## src/rtl/mem_access_controller_if.sv

```systemverilog
// Core-request and Avalon data-bus signals of the load/store controller.
// slave = the controller itself; master = its environment (core plus data memory).
interface mem_access_controller_if;
  logic        req_valid;
  logic        req_ready;
  logic [5:0]  opcode;
  logic [31:0] base;
  logic [15:0] imm;
  logic [31:0] store_data;
  logic        rsp_valid;
  logic [31:0] rsp_data;
  logic        rsp_err;
  logic [31:0] address;
  logic        read;
  logic        write;
  logic [3:0]  byteenable;
  logic [31:0] writedata;
  logic        waitrequest;
  logic [31:0] readdata;

  modport slave (
    input  req_valid, opcode, base, imm, store_data, waitrequest, readdata,
    output req_ready, rsp_valid, rsp_data, rsp_err, address, read, write,
           byteenable, writedata
  );

  modport master (
    output req_valid, opcode, base, imm, store_data, waitrequest, readdata,
    input  req_ready, rsp_valid, rsp_data, rsp_err, address, read, write,
           byteenable, writedata
  );
endinterface

```

## src/rtl/mem_access_controller.sv

```systemverilog
// Sequences MIPS loads/stores onto an Avalon-style data bus with alignment
// checking, waitrequest timeout and sign/zero extension of load data.
module mem_access_controller #(
  parameter int unsigned MAX_WAIT = 16
) (
  input  logic                    clk,
  input  logic                    reset,
  mem_access_controller_if.slave  bus
);

  localparam int unsigned CNT_W = (MAX_WAIT > 1) ? $clog2(MAX_WAIT) : 1;

  localparam logic [5:0] OP_LB  = 6'h20;
  localparam logic [5:0] OP_LH  = 6'h21;
  localparam logic [5:0] OP_LW  = 6'h23;
  localparam logic [5:0] OP_LBU = 6'h24;
  localparam logic [5:0] OP_LHU = 6'h25;
  localparam logic [5:0] OP_SB  = 6'h28;
  localparam logic [5:0] OP_SH  = 6'h29;
  localparam logic [5:0] OP_SW  = 6'h2B;

  typedef enum logic [1:0] {IDLE, ACCESS, RESP} state_e;

  state_e             state_q, state_d;
  logic [5:0]         op_q, op_d;
  logic [1:0]         ea_lo_q, ea_lo_d;
  logic [CNT_W-1:0]   cnt_q, cnt_d;
  logic               read_q, read_d;
  logic               write_q, write_d;
  logic [31:0]        address_q, address_d;
  logic [3:0]         be_q, be_d;
  logic [31:0]        wdata_q, wdata_d;
  logic               rsp_valid_q, rsp_valid_d;
  logic               rsp_err_q, rsp_err_d;
  logic [31:0]        rsp_data_q, rsp_data_d;

  logic [31:0]        ea_c;
  logic               legal_c;
  logic               is_byte_c, is_half_c, is_load_c;
  logic               misaligned_c;
  logic [7:0]         lane_b_c;
  logic [15:0]        lane_h_c;
  logic [31:0]        load_c;
  logic               timeout_c;

  // Decode the incoming request and compute its effective address.
  always_comb begin
    ea_c      = bus.base + {{16{bus.imm[15]}}, bus.imm};
    legal_c   = 1'b0;
    is_byte_c = 1'b0;
    is_half_c = 1'b0;
    case (bus.opcode)
      OP_LB, OP_LBU, OP_SB: begin legal_c = 1'b1; is_byte_c = 1'b1; end
      OP_LH, OP_LHU, OP_SH: begin legal_c = 1'b1; is_half_c = 1'b1; end
      OP_LW, OP_SW:         legal_c = 1'b1;
      default:              legal_c = 1'b0;
    endcase
    is_load_c    = ~bus.opcode[3];
    misaligned_c = is_half_c ? ea_c[0] : (!is_byte_c && (ea_c[1:0] != 2'b00));
  end

  // Pick the addressed lane of readdata and extend it for the latched opcode.
  always_comb begin
    case (ea_lo_q)
      2'd0:    lane_b_c = bus.readdata[7:0];
      2'd1:    lane_b_c = bus.readdata[15:8];
      2'd2:    lane_b_c = bus.readdata[23:16];
      default: lane_b_c = bus.readdata[31:24];
    endcase
    lane_h_c = ea_lo_q[1] ? bus.readdata[31:16] : bus.readdata[15:0];
    case (op_q)
      OP_LB:   load_c = {{24{lane_b_c[7]}}, lane_b_c};
      OP_LBU:  load_c = {24'h0, lane_b_c};
      OP_LH:   load_c = {{16{lane_h_c[15]}}, lane_h_c};
      OP_LHU:  load_c = {16'h0, lane_h_c};
      OP_LW:   load_c = bus.readdata;
      default: load_c = 32'h0;
    endcase
    timeout_c = (MAX_WAIT != 0) && (cnt_q == CNT_W'(MAX_WAIT - 1));
  end

  // Next-state and registered-output logic.
  always_comb begin
    state_d     = state_q;
    op_d        = op_q;
    ea_lo_d     = ea_lo_q;
    cnt_d       = cnt_q;
    read_d      = read_q;
    write_d     = write_q;
    address_d   = address_q;
    be_d        = be_q;
    wdata_d     = wdata_q;
    rsp_valid_d = 1'b0;
    rsp_err_d   = 1'b0;
    rsp_data_d  = rsp_data_q;

    case (state_q)
      IDLE: begin
        if (bus.req_valid) begin
          op_d    = bus.opcode;
          ea_lo_d = ea_c[1:0];
          cnt_d   = '0;
          if (!legal_c || misaligned_c) begin
            state_d     = RESP;
            rsp_valid_d = 1'b1;
            rsp_err_d   = 1'b1;
            rsp_data_d  = 32'h0;
          end else begin
            state_d   = ACCESS;
            address_d = {ea_c[31:2], 2'b00};
            read_d    = is_load_c;
            write_d   = ~is_load_c;
            if (is_byte_c)      be_d = 4'b0001 << ea_c[1:0];
            else if (is_half_c) be_d = ea_c[1] ? 4'b1100 : 4'b0011;
            else                be_d = 4'b1111;
            if (is_load_c)      wdata_d = 32'h0;
            else if (is_byte_c) wdata_d = {4{bus.store_data[7:0]}};
            else if (is_half_c) wdata_d = {2{bus.store_data[15:0]}};
            else                wdata_d = bus.store_data;
          end
        end
      end
      ACCESS: begin
        if (!bus.waitrequest) begin
          state_d     = RESP;
          read_d      = 1'b0;
          write_d     = 1'b0;
          rsp_valid_d = 1'b1;
          rsp_data_d  = read_q ? load_c : 32'h0;
        end else if (timeout_c) begin
          state_d     = RESP;
          read_d      = 1'b0;
          write_d     = 1'b0;
          rsp_valid_d = 1'b1;
          rsp_err_d   = 1'b1;
          rsp_data_d  = 32'h0;
        end else if (MAX_WAIT != 0) begin
          cnt_d = cnt_q + CNT_W'(1);
        end
      end
      RESP:    state_d = IDLE;
      default: state_d = IDLE;
    endcase
  end

  always_ff @(posedge clk) begin
    if (reset) begin
      state_q     <= IDLE;
      op_q        <= 6'h0;
      ea_lo_q     <= 2'b00;
      cnt_q       <= '0;
      read_q      <= 1'b0;
      write_q     <= 1'b0;
      address_q   <= 32'h0;
      be_q        <= 4'h0;
      wdata_q     <= 32'h0;
      rsp_valid_q <= 1'b0;
      rsp_err_q   <= 1'b0;
      rsp_data_q  <= 32'h0;
    end else begin
      state_q     <= state_d;
      op_q        <= op_d;
      ea_lo_q     <= ea_lo_d;
      cnt_q       <= cnt_d;
      read_q      <= read_d;
      write_q     <= write_d;
      address_q   <= address_d;
      be_q        <= be_d;
      wdata_q     <= wdata_d;
      rsp_valid_q <= rsp_valid_d;
      rsp_err_q   <= rsp_err_d;
      rsp_data_q  <= rsp_data_d;
    end
  end

  assign bus.req_ready  = (state_q == IDLE);
  assign bus.read       = read_q;
  assign bus.write      = write_q;
  assign bus.address    = address_q;
  assign bus.byteenable = be_q;
  assign bus.writedata  = wdata_q;
  assign bus.rsp_valid  = rsp_valid_q;
  assign bus.rsp_err    = rsp_err_q;
  assign bus.rsp_data   = rsp_data_q;

endmodule

```

## src/flat_wrapper.sv

```systemverilog
// flat-port wrapper written by rule: the top's interface ports become plain ports
module mem_access_controller_flat 
#(
  parameter int unsigned MAX_WAIT = 16
)
  (clk, reset, bus_req_valid, bus_opcode, bus_base, bus_imm, bus_store_data, bus_waitrequest, bus_readdata, bus_req_ready, bus_rsp_valid, bus_rsp_data, bus_rsp_err, bus_address, bus_read, bus_write, bus_byteenable, bus_writedata);
  mem_access_controller_if bus_i ();
  input  logic clk;
  input  logic reset;
  input wire logic [$bits(bus_i.req_valid)-1:0] bus_req_valid;
  input wire logic [$bits(bus_i.opcode)-1:0] bus_opcode;
  input wire logic [$bits(bus_i.base)-1:0] bus_base;
  input wire logic [$bits(bus_i.imm)-1:0] bus_imm;
  input wire logic [$bits(bus_i.store_data)-1:0] bus_store_data;
  input wire logic [$bits(bus_i.waitrequest)-1:0] bus_waitrequest;
  input wire logic [$bits(bus_i.readdata)-1:0] bus_readdata;
  output wire logic [$bits(bus_i.req_ready)-1:0] bus_req_ready;
  output wire logic [$bits(bus_i.rsp_valid)-1:0] bus_rsp_valid;
  output wire logic [$bits(bus_i.rsp_data)-1:0] bus_rsp_data;
  output wire logic [$bits(bus_i.rsp_err)-1:0] bus_rsp_err;
  output wire logic [$bits(bus_i.address)-1:0] bus_address;
  output wire logic [$bits(bus_i.read)-1:0] bus_read;
  output wire logic [$bits(bus_i.write)-1:0] bus_write;
  output wire logic [$bits(bus_i.byteenable)-1:0] bus_byteenable;
  output wire logic [$bits(bus_i.writedata)-1:0] bus_writedata;
  assign bus_i.req_valid = bus_req_valid;
  assign bus_i.opcode = bus_opcode;
  assign bus_i.base = bus_base;
  assign bus_i.imm = bus_imm;
  assign bus_i.store_data = bus_store_data;
  assign bus_i.waitrequest = bus_waitrequest;
  assign bus_i.readdata = bus_readdata;
  assign bus_req_ready = bus_i.req_ready;
  assign bus_rsp_valid = bus_i.rsp_valid;
  assign bus_rsp_data = bus_i.rsp_data;
  assign bus_rsp_err = bus_i.rsp_err;
  assign bus_address = bus_i.address;
  assign bus_read = bus_i.read;
  assign bus_write = bus_i.write;
  assign bus_byteenable = bus_i.byteenable;
  assign bus_writedata = bus_i.writedata;
  mem_access_controller #(.MAX_WAIT(MAX_WAIT)) u_core (.clk(clk), .reset(reset), .bus(bus_i));
endmodule
```

## config.mk

```make
export PLATFORM = asap7
export DESIGN_NAME = mem_access_controller_flat
export DESIGN_NICKNAME = d
export VERILOG_FILES = /design/src/rtl/mem_access_controller_if.sv /design/src/rtl/mem_access_controller.sv /design/src/flat_wrapper.sv
export SDC_FILE = /design/constraint.sdc
export NUM_CORES = 1
export LEC_CHECK = 0
export BUFFER_PORTS_ARGS = -buffer_cell BUFx2_ASAP7_75t_R
export CAP_MARGIN = 15
export CORE_ASPECT_RATIO = 0.9
export CORE_UTILIZATION = 57
export CORNER = WC
export CTS_CLUSTER_SIZE = 40
export DETAILED_ROUTE_END_ITERATION = 7
export GPL_ROUTABILITY_DRIVEN = 0
export PLACE_DENSITY = 0.91
export SLEW_MARGIN = 30
export SYNTH_ARGS = -nofsm -noshare
export SYNTH_HDL_FRONTEND = slang
export SYNTH_SLANG_ARGS = --single-unit
```

## constraint.sdc

```tcl
# times in ps, capacitances in fF
create_clock -name clk -period 920 [get_ports clk]
set_clock_uncertainty 10 [all_clocks]
set_input_delay 184 -clock clk [delete_from_list [all_inputs] [get_ports clk]]
set_output_delay 184 -clock clk [all_outputs]
set_load 0.5 [all_outputs]
```

==> impl_metrics.sql, run 1 <==
INSERT INTO impl_metrics (metric_group, metric, value, unit) VALUES
('pwr', 'combPwrFrac', '0.219', ''),
('pwr', 'totalPowerFinal', '0.000342', 'W'),
('setup_path', 'cpMaxStageDelayCell', 'FAx1', ''),
('route', 'route.antenna.remaining_nets', '0', ''),
('setup_path', 'worst-endpoint-arrival', '807', 'ps'),
('cts', 'htree_levels', '4', ''),
('final_layout', 'antenna_cells', '0', ''),
('timing', 'timing_hold_violations_final', '0', ''),
('synth', 'avgSynthCellArea', '0.116', 'µm²'),
('synth', 'async_reset_ff_frac', '0', ''),
('place', 'dpl_cell_area', '137', 'µm²'),
('setup_path', 'crit_path_cell_trace', 'BUFx2, AND2x2, FAx1, AND2x2, AND5x1, AO22x2, BUFx2, NAND2x2, BUFx2, OR3x1, OA211x2', ''),
('synth', 'yosys-top-cells-area', 'DFFHQNx1 (27%), AND2x2 (7.4%), AO21x1 (7.2%)', ''),
('timing', 'time_the_worst_path_needs_with_i_o_delays_and_setup', '713', 'ps'),
('global_routing', 'maximum_number_of_pins_on_one_net_before_global_route_repair', '64', ''),
('timing', 'rsz0062_at_grt', 'no', ''),
('timing', 'clock.fmax', '1.40', 'GHz'),
('setup_path', 'r2r_start', 'u_core.ea_lo_q[1]', ''),
('route', 'routedWlPerCell', '2.16', 'µm'),
('worst_hold_path', 'hold_path.startpoint', 'u_core.bus.rsp_data[6]', ''),
('cts', 'clockRootBuffer', 'BUFx4', ''),
('pwr', 'cell_internal_power', '0.000249', 'W'),
('pwr', 'total_power_divided_by_cell_area', '2390', 'nW/µm²'),
('route', 'via_per_inst', '7.69', ''),
('timing', 'timing.final.max_slew_violations', '0', ''),
('floorplan', 'die_height', '16.0', 'µm'),
('timing', 'timing.slew.headroom', '0.338', ''),
('cts', 'cts_resized', '0', ''),
('cts', 'post_cts_hold_buffer_count', '0', ''),
('cts', 'postCtsSetupBuffers', '0', ''),
('timing', 'tightestPinTransition', '212', 'ps'),
('floorplan', 'core-area', '214', 'µm²'),
('cts', 'tritoncts.num_buffers', '17', ''),
('place', 'numPortBuffers', '224', ''),
('setup_path', 'critPathMostFrequentCell', 'BUFx2', ''),
('synth', 'postSynth.topFlopCell', 'DFFHQNx1', ''),
('final_layout', 'nNetsFinal', '1351', ''),
('cts', 'cts_max_path_buffers', '2', ''),
('pwr', 'seq_power_share', '0.362', ''),
('pwr', 'netSwitchingFraction', '0.266', ''),
('pwr', 'pwr-share-clk', '0.419', ''),
('synth', 'syn_inst', '1077', ''),
('route', 'via_count', '10300', ''),
('floorplan', 'die_area', '282', 'µm²'),
('place', 'hpwlAfterDp', '2250', 'µm'),
('setup_path', 'cp_data_required_time', '1015', 'ps'),
('cts', 'clk_transition_reported_paths', '21', 'ps'),
('synth', 'yosysSeqAreaShare', '0.271', ''),
('setup_path', 'buffering_stage_count_on_the_worst_path_with_inverters_included', '3', ''),
('final_layout', 'stdcell_area', '143', 'µm²'),
('setup_path', 'startpoint_class_of_the_critical_path', 'input port', ''),
('synth', 'mappedNetlistArea', '125', 'µm²'),
('synth', 'postSynthRegisterBits', '116', ''),
('pwr', 'power.net_switching', '0.0000909', 'W'),
('setup_path', 'worst_setup_path_startpoint', 'bus_imm[0]', ''),
('setup_path', 'setup.worst_path.end_class', 'flip-flop', ''),
('setup_path', 'cp_slowest_stage_delay', '93', 'ps'),
('timing', 'setup-violations-final', '0', ''),
('setup_path', 'timing.critical_path.fanout_max', '17', ''),
('route', 'totalWireLength', '2900', 'µm'),
('setup_path', 'critical-path-top-delay-family', 'simple AND/OR/NAND/NOR gates', ''),
('route', 'drt-initial-drc-count', '250', ''),
('global_routing', 'grt_first_pass_wirelength', '4500', 'µm'),
('cts', 'clock_tree_from_tritoncts', 'built', ''),
('pwr', 'total_leakage_power', '1920', 'nW'),
('global_routing', 'grt_pass1_vias', '9338', ''),
('status', 'status', 'completed', ''),
('synth', 'synth_top_cell_area_share', '0.271', ''),
('synth', 'synth-warning-count', '1', ''),
('timing', 'period_utilization', '0.774', ''),
('synth', 'post-synth-top-area-cell', 'DFFHQNx1', '');
synthesized netlist by cell type, types with 2 or more instances:
master / n
INVx1: 164
DFFHQNx1: 116
AND2x2: 106
AO21x1: 102
BUFx2: 89
OA211x2: 66
OAI22x1: 49
NAND2x1: 41
XOR2x2: 34
AOI21x1: 33
OA21x2: 29
AND3x1: 27
NOR2x1: 23
OR3x1: 23
OR2x2: 18
XNOR2x2: 17
AO22x1: 15
BUFx3: 14
AND4x1: 12
AND5x1: 11
AO221x1: 11
MAJx2: 11
AO32x1: 10
OR4x1: 10
OR5x1: 6
AOI211x1: 5
NOR3x1: 5
BUFx4f: 4
AOI22x1: 3
OAI21x1: 3
AOI221x1: 2
BUFx6f: 2
NAND2x2: 2
NAND3x1: 2
OA22x2: 2
logic make-up after synthesis:
| logic type | count (synthesis) | synth area share |
|---|---|---|
| other | 1 | 0.000351 |
| flip-flops | 116 | 0.271 |
| XOR/XNOR | 52 | 0.0670 |
| adder cells (fa/ha/maj) | 12 | 0.0132 |
| AND/OR/NAND/NOR | 288 | 0.214 |
| AO/OA/AOI/OAI | 334 | 0.308 |
| buffers and inverters | 274 | 0.126 |
path summary, 6_finish.rpt:
path,end,slack (ps),cells past startpoint
max,u_core.bus.byteenable[2],207,11
min reg2reg,u_core.bus.rsp_data[6],68,1
min,u_core.bus.rsp_data[6],68,1
max reg2reg,u_core.bus.rsp_data[26],237,9
sequential cells by signal, summed over array words and instances, names as in the netlist:
register	cells
u_core.bus.writedata	32
u_core.bus.read	1
u_core.bus.write	1
u_core.ea_lo_q	2
u_core.bus.byteenable	4
u_core.state_q	2
u_core.bus.rsp_data	32
u_core.bus.rsp_err	1
u_core.cnt_q	4
u_core.bus.address	30
u_core.bus.rsp_valid	1
u_core.op_q	6
cells in the final DEF, fill, tap and decap left out, types with 3 or more instances in the layout:
cell and instances:
AO221x1 11, XOR2x2 34, MAJx2 11, NAND2x1 41
OA21x2 29, DFFHQNx1 116, AND2x2 106, AO21x1 101
AOI211x1 5, OR4x1 10, AO32x1 10, NOR2x1 23
BUFx2 234, BUFx10 18, OAI21x1 3, AOI21x1 33
AND4x1 12, OR2x2 18, OAI22x1 49, AND5x1 11
BUFx4f 3, INVx3 6, AND3x1 27, XNOR2x2 17
AO22x1 15, OR3x1 23, NOR3x1 5, INVx1 163
OA211x2 66, OR5x1 6, AOI22x1 3
per-stage QoR:
stage	util	setup WS, ps	hold slack (ps)
2_1_floorplan	-	251	64.4
5_1_grt	0.668	198	68.8
3_5_place_dp	0.638	96.5	66.6
4_1_cts	0.664	214	67.6
3_3_place_gp	0.638	107	67.0
6_report	0.668	207	67.7
area by class of cell:
| class | instances | area (µm²) |
|---|---|---|
| tie cells | 2 | 0.0875 |
| multi-input cells | 686 | 75.1 |
| repair buffers | 240 | 18.1 |
| inverters | 165 | 7.26 |
| fillers | 1091 | 71.2 |
| clock inverters | 8 | 0.685 |
| well taps | 102 | 2.97 |
| clock buffers | 24 | 4.96 |
| flip-flops and latches | 116 | 33.8 |
worst reg2reg max path, delay by kind of cell, from the launching register on:
kind	cells	stage delay [ps]
AOI/OAI and AO/OA	5	272
and+or+nand+nor	1	40
DFF	1	146
buffers and inverters	3	193
power by group through the flow:
stage,clock (W),combinational (W),sequential (W)
6_report,0.000143,0.0000747,0.000124
5_1_grt,0.000148,0.0000777,0.000124
4_1_cts,0.000144,0.0000735,0.000124
3_5_place_dp,0,0.0000733,0.000127
3_3_place_gp,0,0.0000726,0.000127
2_1_floorplan,0,0.0000589,0.000127
metal layers:
| layer | share of wire | wire, µm | GRT usage |
|---|---|---|---|
| M2 | 0.34 | 983 | 0.278 |
| M3 | 0.47 | 1350 | 0.226 |
| M4 | 0.14 | 409 | 0.0437 |
| M5 | 0.053 | 154 | 0.0459 |
| M6 | 0 | 0 | 0 |
| M7 | 0 | 0 | 0 |
Note: power is estimated with default switching activity, not from simulation.
==> run 2, diff against run 1 <==
--- a/config.mk
+++ b/config.mk
@@ -8,12 +8,12 @@
 export BUFFER_PORTS_ARGS = -buffer_cell BUFx2_ASAP7_75t_R
 export CAP_MARGIN = 15
 export CORE_ASPECT_RATIO = 0.9
-export CORE_UTILIZATION = 57
+export CORE_UTILIZATION = 50
 export CORNER = WC
 export CTS_CLUSTER_SIZE = 40
 export DETAILED_ROUTE_END_ITERATION = 7
 export GPL_ROUTABILITY_DRIVEN = 0
-export PLACE_DENSITY = 0.91
+export PLACE_DENSITY = 0.86
 export SLEW_MARGIN = 30
 export SYNTH_ARGS = -nofsm -noshare
 export SYNTH_HDL_FRONTEND = slang
==> constraint.sdc (replaced) <==
# times in ps, capacitances in fF
create_clock -name clk -period 600 [get_ports clk]
set_clock_uncertainty 10 [all_clocks]
set_input_delay 120 -clock clk [delete_from_list [all_inputs] [get_ports clk]]
set_output_delay 120 -clock clk [all_outputs]
set_load 0.5 [all_outputs]
==> run 2 against run 1 <==
  * Non-clock buffer count rose by 20
  * Power rose by 54%
  * Worst setup slack got worse by 140 ps
  * Critical path depth fell by 1
  * Die area rose by 12%
  * Sequential share of layout area fell by 0.33 points
  * Via count fell by 0.44%
  * Clock power rose by 55%
  * Register-to-register slack got worse by 160 ps
  * First-iteration DRC count fell by 14%
  * Sequential power rose by 52%
==> impl_metrics.sql, run 2 (synthesis results as in run 1) <==
INSERT INTO impl_metrics (metric_group, metric, value, unit) VALUES
('setup_path', 'crit_path_cell_trace', 'BUFx2, AND2x2, FAx1, AND2x2, AND5x1, AO22x2, BUFx3, AND3x1, AOI221x1, OA211x2', ''),
('final_layout', 'flow.area_growth_from_synthesis', '16.3', '%'),
('timing', 'timing.slew.headroom', '0.344', ''),
('final_layout', 'drive_above_1_share', '0.464', ''),
('pwr', 'total_leakage_power', '1970', 'nW'),
('route', 'via_per_inst', '7.50', ''),
('route', 'post-route-drc-count', '0', ''),
('route', 'routed-wl-m3', '1400', 'µm'),
('route', 'm4_wirelength', '387', 'µm'),
('route', 'drt-m2-wl', '1110', 'µm'),
('cts', 'clock_tree_from_tritoncts', 'built', ''),
('setup_path', 'buffering_stage_count_on_the_worst_path_with_inverters_included', '2', ''),
('setup_path', 'cp_data_required_time', '696', 'ps'),
('status', 'status', 'completed', ''),
('place', 'numPortBuffers', '224', ''),
('floorplan', 'die_height', '17.0', 'µm'),
('cts', 'clk_transition_reported_paths', '22', 'ps'),
('floorplan', 'die_area', '317', 'µm²'),
('final_layout', 'mostFrequentLayoutCell', 'BUFx2', ''),
('final_layout', 'antenna_cells', '0', ''),
('setup_path', 'worst-setup-path-type', 'in2reg', ''),
('timing', 'tightestPinTransition', '210', 'ps'),
('setup_path', 'critPathMostFrequentCell', 'AND2x2', ''),
('setup_path', 'timing.critical_path.fanout_max', '17', ''),
('floorplan', 'floorplan.initialDensity', '0.506', ''),
('place', 'placedCellCount', '1339', ''),
('setup_path', 'cpMaxStageDelayCell', 'FAx1', ''),
('route', 'route.antenna.remaining_nets', '0', ''),
('floorplan', 'boundaryPins', '227', ''),
('final_layout', 'most_frequent_cells_in_the_layout', 'BUFx2 (246), INVx1 (163), DFFHQNx1 (116), AND2x2 (106), AO21x1 (101)', ''),
('route', 'dr.pass1.iters', '4', ''),
('route', 'totalWireLength', '3040', 'µm'),
('route', 'via_count', '10300', ''),
('timing', 'rsz0062_at_grt', 'no', ''),
('cts', 'tritoncts.num_buffers', '17', ''),
('worst_hold_path', 'worst_hold_path_type', 'in2reg', ''),
('global_routing', 'global_route.overflow_total', '0', ''),
('timing', 'setup-violations-final', '0', ''),
('pwr', 'vdd_ir_drop_max', '2700', 'µV'),
('cts', 'clock_latency', '124', 'ps'),
('setup_path', 'setup.worst_path.end_class', 'flip-flop', ''),
('pwr', 'total_power_divided_by_cell_area', '3630', 'nW/µm²'),
('cts', 'numClockSinks', '116', ''),
('timing', 'clock.fmax', '1.89', 'GHz'),
('cts', 'cts_max_path_buffers', '2', ''),
('global_routing', 'groute.usage.overall', '0.114', ''),
('place', 'pre_cts_ws', '-40.4', 'ps'),
('setup_path', 'startpoint_class_of_the_critical_path', 'input port', ''),
('setup_path', 'worst-endpoint-arrival', '625', 'ps'),
('job', 'max_cap_viol_count', '0', ''),
('timing', 'timing.final.max_slew_violations', '0', ''),
('place', 'hpwlAfterDp', '2400', 'µm'),
('floorplan', 'placementRows', '55', ''),
('timing', 'timing_hold_violations_final', '0', ''),
('global_routing', 'maximum_number_of_pins_on_one_net_before_global_route_repair', '68', ''),
('global_routing', 'grt_first_pass_wirelength', '4660', 'µm'),
('setup_path', 'critical-path-top-delay-family', 'simple AND/OR/NAND/NOR gates', ''),
('floorplan', 'core-area', '246', 'µm²'),
('floorplan', 'chipWidth', '18.6', 'µm'),
('cts', 'cts_resized', '0', ''),
('final_layout', 'fin_util', '0.589', ''),
('timing', 'time_the_worst_path_needs_with_i_o_delays_and_setup', '529', 'ps'),
('timing', 'period_utilization', '0.882', ''),
('final_layout', 'nNetsFinal', '1371', ''),
('route', 'routedWlPerCell', '2.22', 'µm'),
('final_layout', 'finish.cell_count_without_fillers', '1370', ''),
('timing', 'final.setup.worst_slack', '70.5', 'ps'),
('cts', 'postCtsSetupBuffers', '0', ''),
('global_routing', 'grt_pass1_vias', '9523', ''),
('cts', 'post_cts_hold_buffer_count', '0', ''),
('route', 'drt-initial-drc-count', '215', ''),
('cts', 'htree_levels', '4', ''),
('setup_path', 'cp_slowest_stage_delay', '77', 'ps'),
('cts', 'clockRootBuffer', 'BUFx4', '');
-- run 2: worst register-to-register path, delay by kind of cell (launching register included) --
family | cells | stage delay (ps)
flops | 1 | 94
compound gates | 2 | 155
simple gates | 2 | 151
buf+inv | 2 | 83
-- run 2: metrics by stage --
stage	instance area [µm²]	hold WS, ps	setup TNS (ps)	power [W]
after floorplan	125	64.4	-16.2	0.000284
after global placement	139	66.6	-1658	0.000309
after detailed placement	139	67.3	-2081	0.000310
after CTS	145	19.2	0	0.000527
after global routing	145	15.8	0	0.000539
final	145	21.5	0	0.000526
-- run 2: layout make-up --
| cell class | count | area, µm² |
|---|---|---|
| flip-flops and latches | 116 | 33.8 |
| repair buffers | 260 | 19.9 |
| clock buffers | 27 | 5.31 |
| well taps | 110 | 3.21 |
| clock inverters | 4 | 0.321 |
| inverters | 165 | 7.26 |
| multi-input cells | 686 | 75.1 |
| tie cells | 2 | 0.0875 |
| fillers | 1289 | 101 |
-- run 2: path summary, 6_finish.rpt --
| check | start | end | slack, ps | depth (start not counted) |
|---|---|---|---|---|
| worst min-delay path | bus_readdata[1] | u_core.bus.rsp_data[1] | 22 | 3 |
| worst max-delay path | bus_imm[0] | u_core.bus.address[31] | 71 | 10 |
| worst max register to register | u_core.op_q[0] | u_core.bus.rsp_data[26] | 82 | 6 |
| worst min register to register | u_core.bus.rsp_data[0] | u_core.bus.rsp_data[0] | 67 | 1 |
-- run 2: routing by layer --
| metal | vias to the layer above | part of all wire | track usage |
|---|---|---|---|
| M7 | - | 0 | 0 |
| M6 | 0 | 0 | 0 |
| M5 | 0 | 0.050 | 0.0399 |
| M4 | 142 | 0.13 | 0.0386 |
| M3 | 753 | 0.46 | 0.218 |
| M2 | 5395 | 0.36 | 0.265 |
| M1 | 3989 | - | - |
-- run 2: report_power, final --
group	total, W	internal (W)	switching [W]
registers	0.000189	0.000186	0.00000224
clock network	0.000221	0.000145	0.0000755
logic	0.000117	0.0000568	0.0000583
==> run 3, diff against run 2 <==
==> constraint.sdc (replaced) <==
# times in ps, capacitances in fF
create_clock -name clk -period 600 [get_ports clk]
set_clock_uncertainty 10 [all_clocks]
set_input_delay 90 -clock clk [delete_from_list [all_inputs] [get_ports clk]]
set_output_delay 90 -clock clk [all_outputs]
set_load 0.5 [all_outputs]
==> run 3 against run 2 <==
  * First-iteration DRC count up 30%
  * Sequential share of layout area down 0.11 points
  * Via count increased by 1.4%
  * Sequential power about the same
  * Register-to-register slack better by 14 ps
  * Power is 2.9% higher
  * Clock power rose by 6%
  * Worst hold slack got worse by 3.3 ps
  * Combinational power is essentially flat
  * Sequential cell count unchanged
  * Final area rose by 0.45%
  * Critical path depth grew 1
==> impl_metrics.sql, run 3 (synthesis results as in run 1) <==
INSERT INTO impl_metrics (metric_group, metric, value, unit) VALUES
('pwr', 'vdd_ir_drop_max', '2970', 'µV'),
('route', 'dr.pass1.iters', '6', ''),
('final_layout', 'drive_above_1_share', '0.467', ''),
('setup_path', 'critical_path.reg2reg.endpoint', 'u_core.bus.rsp_data[24]', ''),
('route', 'post-route-drc-count', '0', ''),
('final_layout', 'antenna_cells', '0', ''),
('setup_path', 'cpMaxStageDelayCell', 'BUFx2', ''),
('final_layout', 'most_frequent_cells_in_the_layout', 'BUFx2 (252), INVx1 (163), DFFHQNx1 (116), AND2x2 (106), AO21x1 (101)', ''),
('global_routing', 'global_route.usage.m4', '0.0366', ''),
('timing', 'tightestPinTransition', '216', 'ps'),
('global_routing', 'gr-usage-m2', '0.265', ''),
('route', 'totalWireLength', '3010', 'µm'),
('worst_hold_path', 'worst_hold_path_type', 'in2reg', ''),
('setup_path', 'r2r_cells', '8', ''),
('cts', 'clock_tree_from_tritoncts', 'built', ''),
('route', 'route.antenna.remaining_nets', '0', ''),
('setup_path', 'reg2reg_slack', '96', 'ps'),
('route', 'drt-initial-drc-count', '279', ''),
('pwr', 'total_power_divided_by_cell_area', '3720', 'nW/µm²'),
('global_routing', 'grt_util_m3', '0.216', ''),
('final_layout', 'mostFrequentLayoutCell', 'BUFx2', ''),
('setup_path', 'crit_path_cell_trace', 'BUFx2, AND2x2, FAx1, BUFx3, AND2x2, AND5x1, AO22x2, BUFx2, AND3x1, AOI221x1, OA211x2', ''),
('setup_path', 'r2r_start', 'u_core.ea_lo_q[1]', ''),
('timing', 'timing.slew.headroom', '0.324', ''),
('global_routing', 'grt_first_pass_wirelength', '4700', 'µm'),
('cts', 'clk_transition_reported_paths', '22', 'ps'),
('global_routing', 'global_route.overflow_total', '0', ''),
('floorplan', 'floorplan.initialDensity', '0.506', ''),
('cts', 'cts_resized', '0', ''),
('floorplan', 'placementRows', '55', ''),
('cts', 'numClockSinks', '116', ''),
('floorplan', 'die_area', '317', 'µm²'),
('timing', 'setup-violations-final', '0', ''),
('pwr', 'total_leakage_power', '1980', 'nW'),
('final_layout', 'nNetsFinal', '1377', ''),
('timing', 'timing_hold_violations_final', '0', ''),
('timing', 'time_the_worst_path_needs_with_i_o_delays_and_setup', '512', 'ps'),
('setup_path', 'startpoint_class_of_the_critical_path', 'input port', ''),
('cts', 'clock_latency', '122', 'ps'),
('status', 'status', 'completed', ''),
('setup_path', 'setup.worst_path.end_class', 'flip-flop', ''),
('route', 'via_count', '10400', ''),
('setup_path', 'cp_slowest_stage_delay', '66', 'ps'),
('worst_hold_path', 'hold_path.startpoint', 'bus_readdata[0]', ''),
('place', 'dpl_cell_area', '139', 'µm²'),
('floorplan', 'chipWidth', '18.6', 'µm'),
('timing', 'period_utilization', '0.853', ''),
('timing', 'rsz0062_at_grt', 'no', ''),
('floorplan', 'die_height', '17.0', 'µm'),
('setup_path', 'worst_setup_path_startpoint', 'bus_base[0]', ''),
('place', 'numPortBuffers', '224', ''),
('global_routing', 'groute.usage.overall', '0.114', ''),
('route', 'routedWlPerCell', '2.18', 'µm'),
('setup_path', 'worst-setup-path-type', 'in2reg', ''),
('global_routing', 'grt_busiest_layer', 'M2', ''),
('global_routing', 'maximum_number_of_pins_on_one_net_before_global_route_repair', '51', ''),
('route', 'via_per_inst', '7.57', ''),
('final_layout', 'stdcell_area', '146', 'µm²'),
('job', 'max_cap_viol_count', '0', ''),
('setup_path', 'worst-endpoint-arrival', '605', 'ps'),
('timing', 'timing.final.max_slew_violations', '0', ''),
('global_routing', 'grt_pass1_vias', '9847', ''),
('floorplan', 'boundaryPins', '227', ''),
('cts', 'htree_levels', '4', ''),
('cts', 'clockRootBuffer', 'BUFx4', ''),
('timing', 'clock.fmax', '1.95', 'GHz'),
('cts', 'cts_max_path_buffers', '2', ''),
('setup_path', 'cp_data_required_time', '693', 'ps'),
('place', 'hpwlAfterDp', '2370', 'µm'),
('setup_path', 'setup.worst_path.end', 'u_core.bus.address[31]', ''),
('setup_path', 'timing.critical_path.fanout_max', '13', ''),
('final_layout', 'flow.area_growth_from_synthesis', '16.9', '%'),
('cts', 'tritoncts.num_buffers', '17', ''),
('floorplan', 'core-area', '246', 'µm²'),
('timing', 'worst_hold_slack', '18.2', 'ps');
## run 3: cell types whose count changed in the layout (fill, tap and decap cells not counted)
| cell | previous run | this run |
|---|---|---|
| BUFx3 | 4 | 5 |
| BUFx6f | 11 | 8 |
| BUFx5 | 2 | 1 |
| INVx5 | 1 | 2 |
| BUFx24 | 2 | 3 |
| BUFx2 | 246 | 252 |
| BUFx4f | 2 | 4 |
| INVx6 | 0 | 1 |
| BUFx10 | 19 | 18 |
## run 3: worst min-delay path by stage
stage	to	slack [ps]	cells past startpoint
detailed placement	u_core.bus.rsp_data[6]	67	1
floorplan	u_core.bus.rsp_data[0]	64	1
global route	u_core.bus.rsp_data[1]	12	4
finish	u_core.bus.rsp_data[0]	18	4
global placement	u_core.bus.rsp_data[4]	67	1
CTS	u_core.bus.rsp_data[1]	16	4
## run 3: report_power, final
group / leakage (nW) / switching [W] / internal [W]
logic: 1560 / 0.0000585 / 0.0000571
registers: 296 / 0.00000237 / 0.000186
clock network: 124 / 0.0000799 / 0.000155
total: 1980 / 0.000141 / 0.000399
## run 3: cell type report
type	count	area, µm²
fill	1221	101
tap	110	3.21
tie	2	0.0875
clock buffer	26	5.55
inverter	165	7.26
sequential	116	33.8
multi-input combinational	686	75.1
timing repair buffer	266	20.1
clock inverter	6	0.539
## run 3: through the flow
stage,power [W],utilization,setup slack (ps),std cells,TNS [ps]
final,0.000542,0.592,88.2,1377,0
after global routing,0.000555,0.592,77.9,1377,0
after CTS,0.000542,0.592,93.7,1377,0
after detailed placement,0.000310,0.565,-24.4,1338,-414
after global placement,0.000309,0.565,-14.4,1338,-198
after floorplan,0.000284,-,24.5,1078,0
## run 3: critical path: cells and delay by family
kind	cells	cell delay [ps]
compound gates	3	145
fa+ha+maj	1	61
buf+inv	3	126
simple gates	4	180
## run 3: timing repair
item,4_1_cts,5_1_grt
endpoints found under the hold margin,7,0
setup buffers,0,0
hold buffers,7,0
setup endpoints to repair,0,0
## run 3: routing by layer
metal	wire, µm	share of wire
M2	1070	0.36
M3	1380	0.46
M4	407	0.14
M5	147	0.049
M7	0	0
M6	0	0
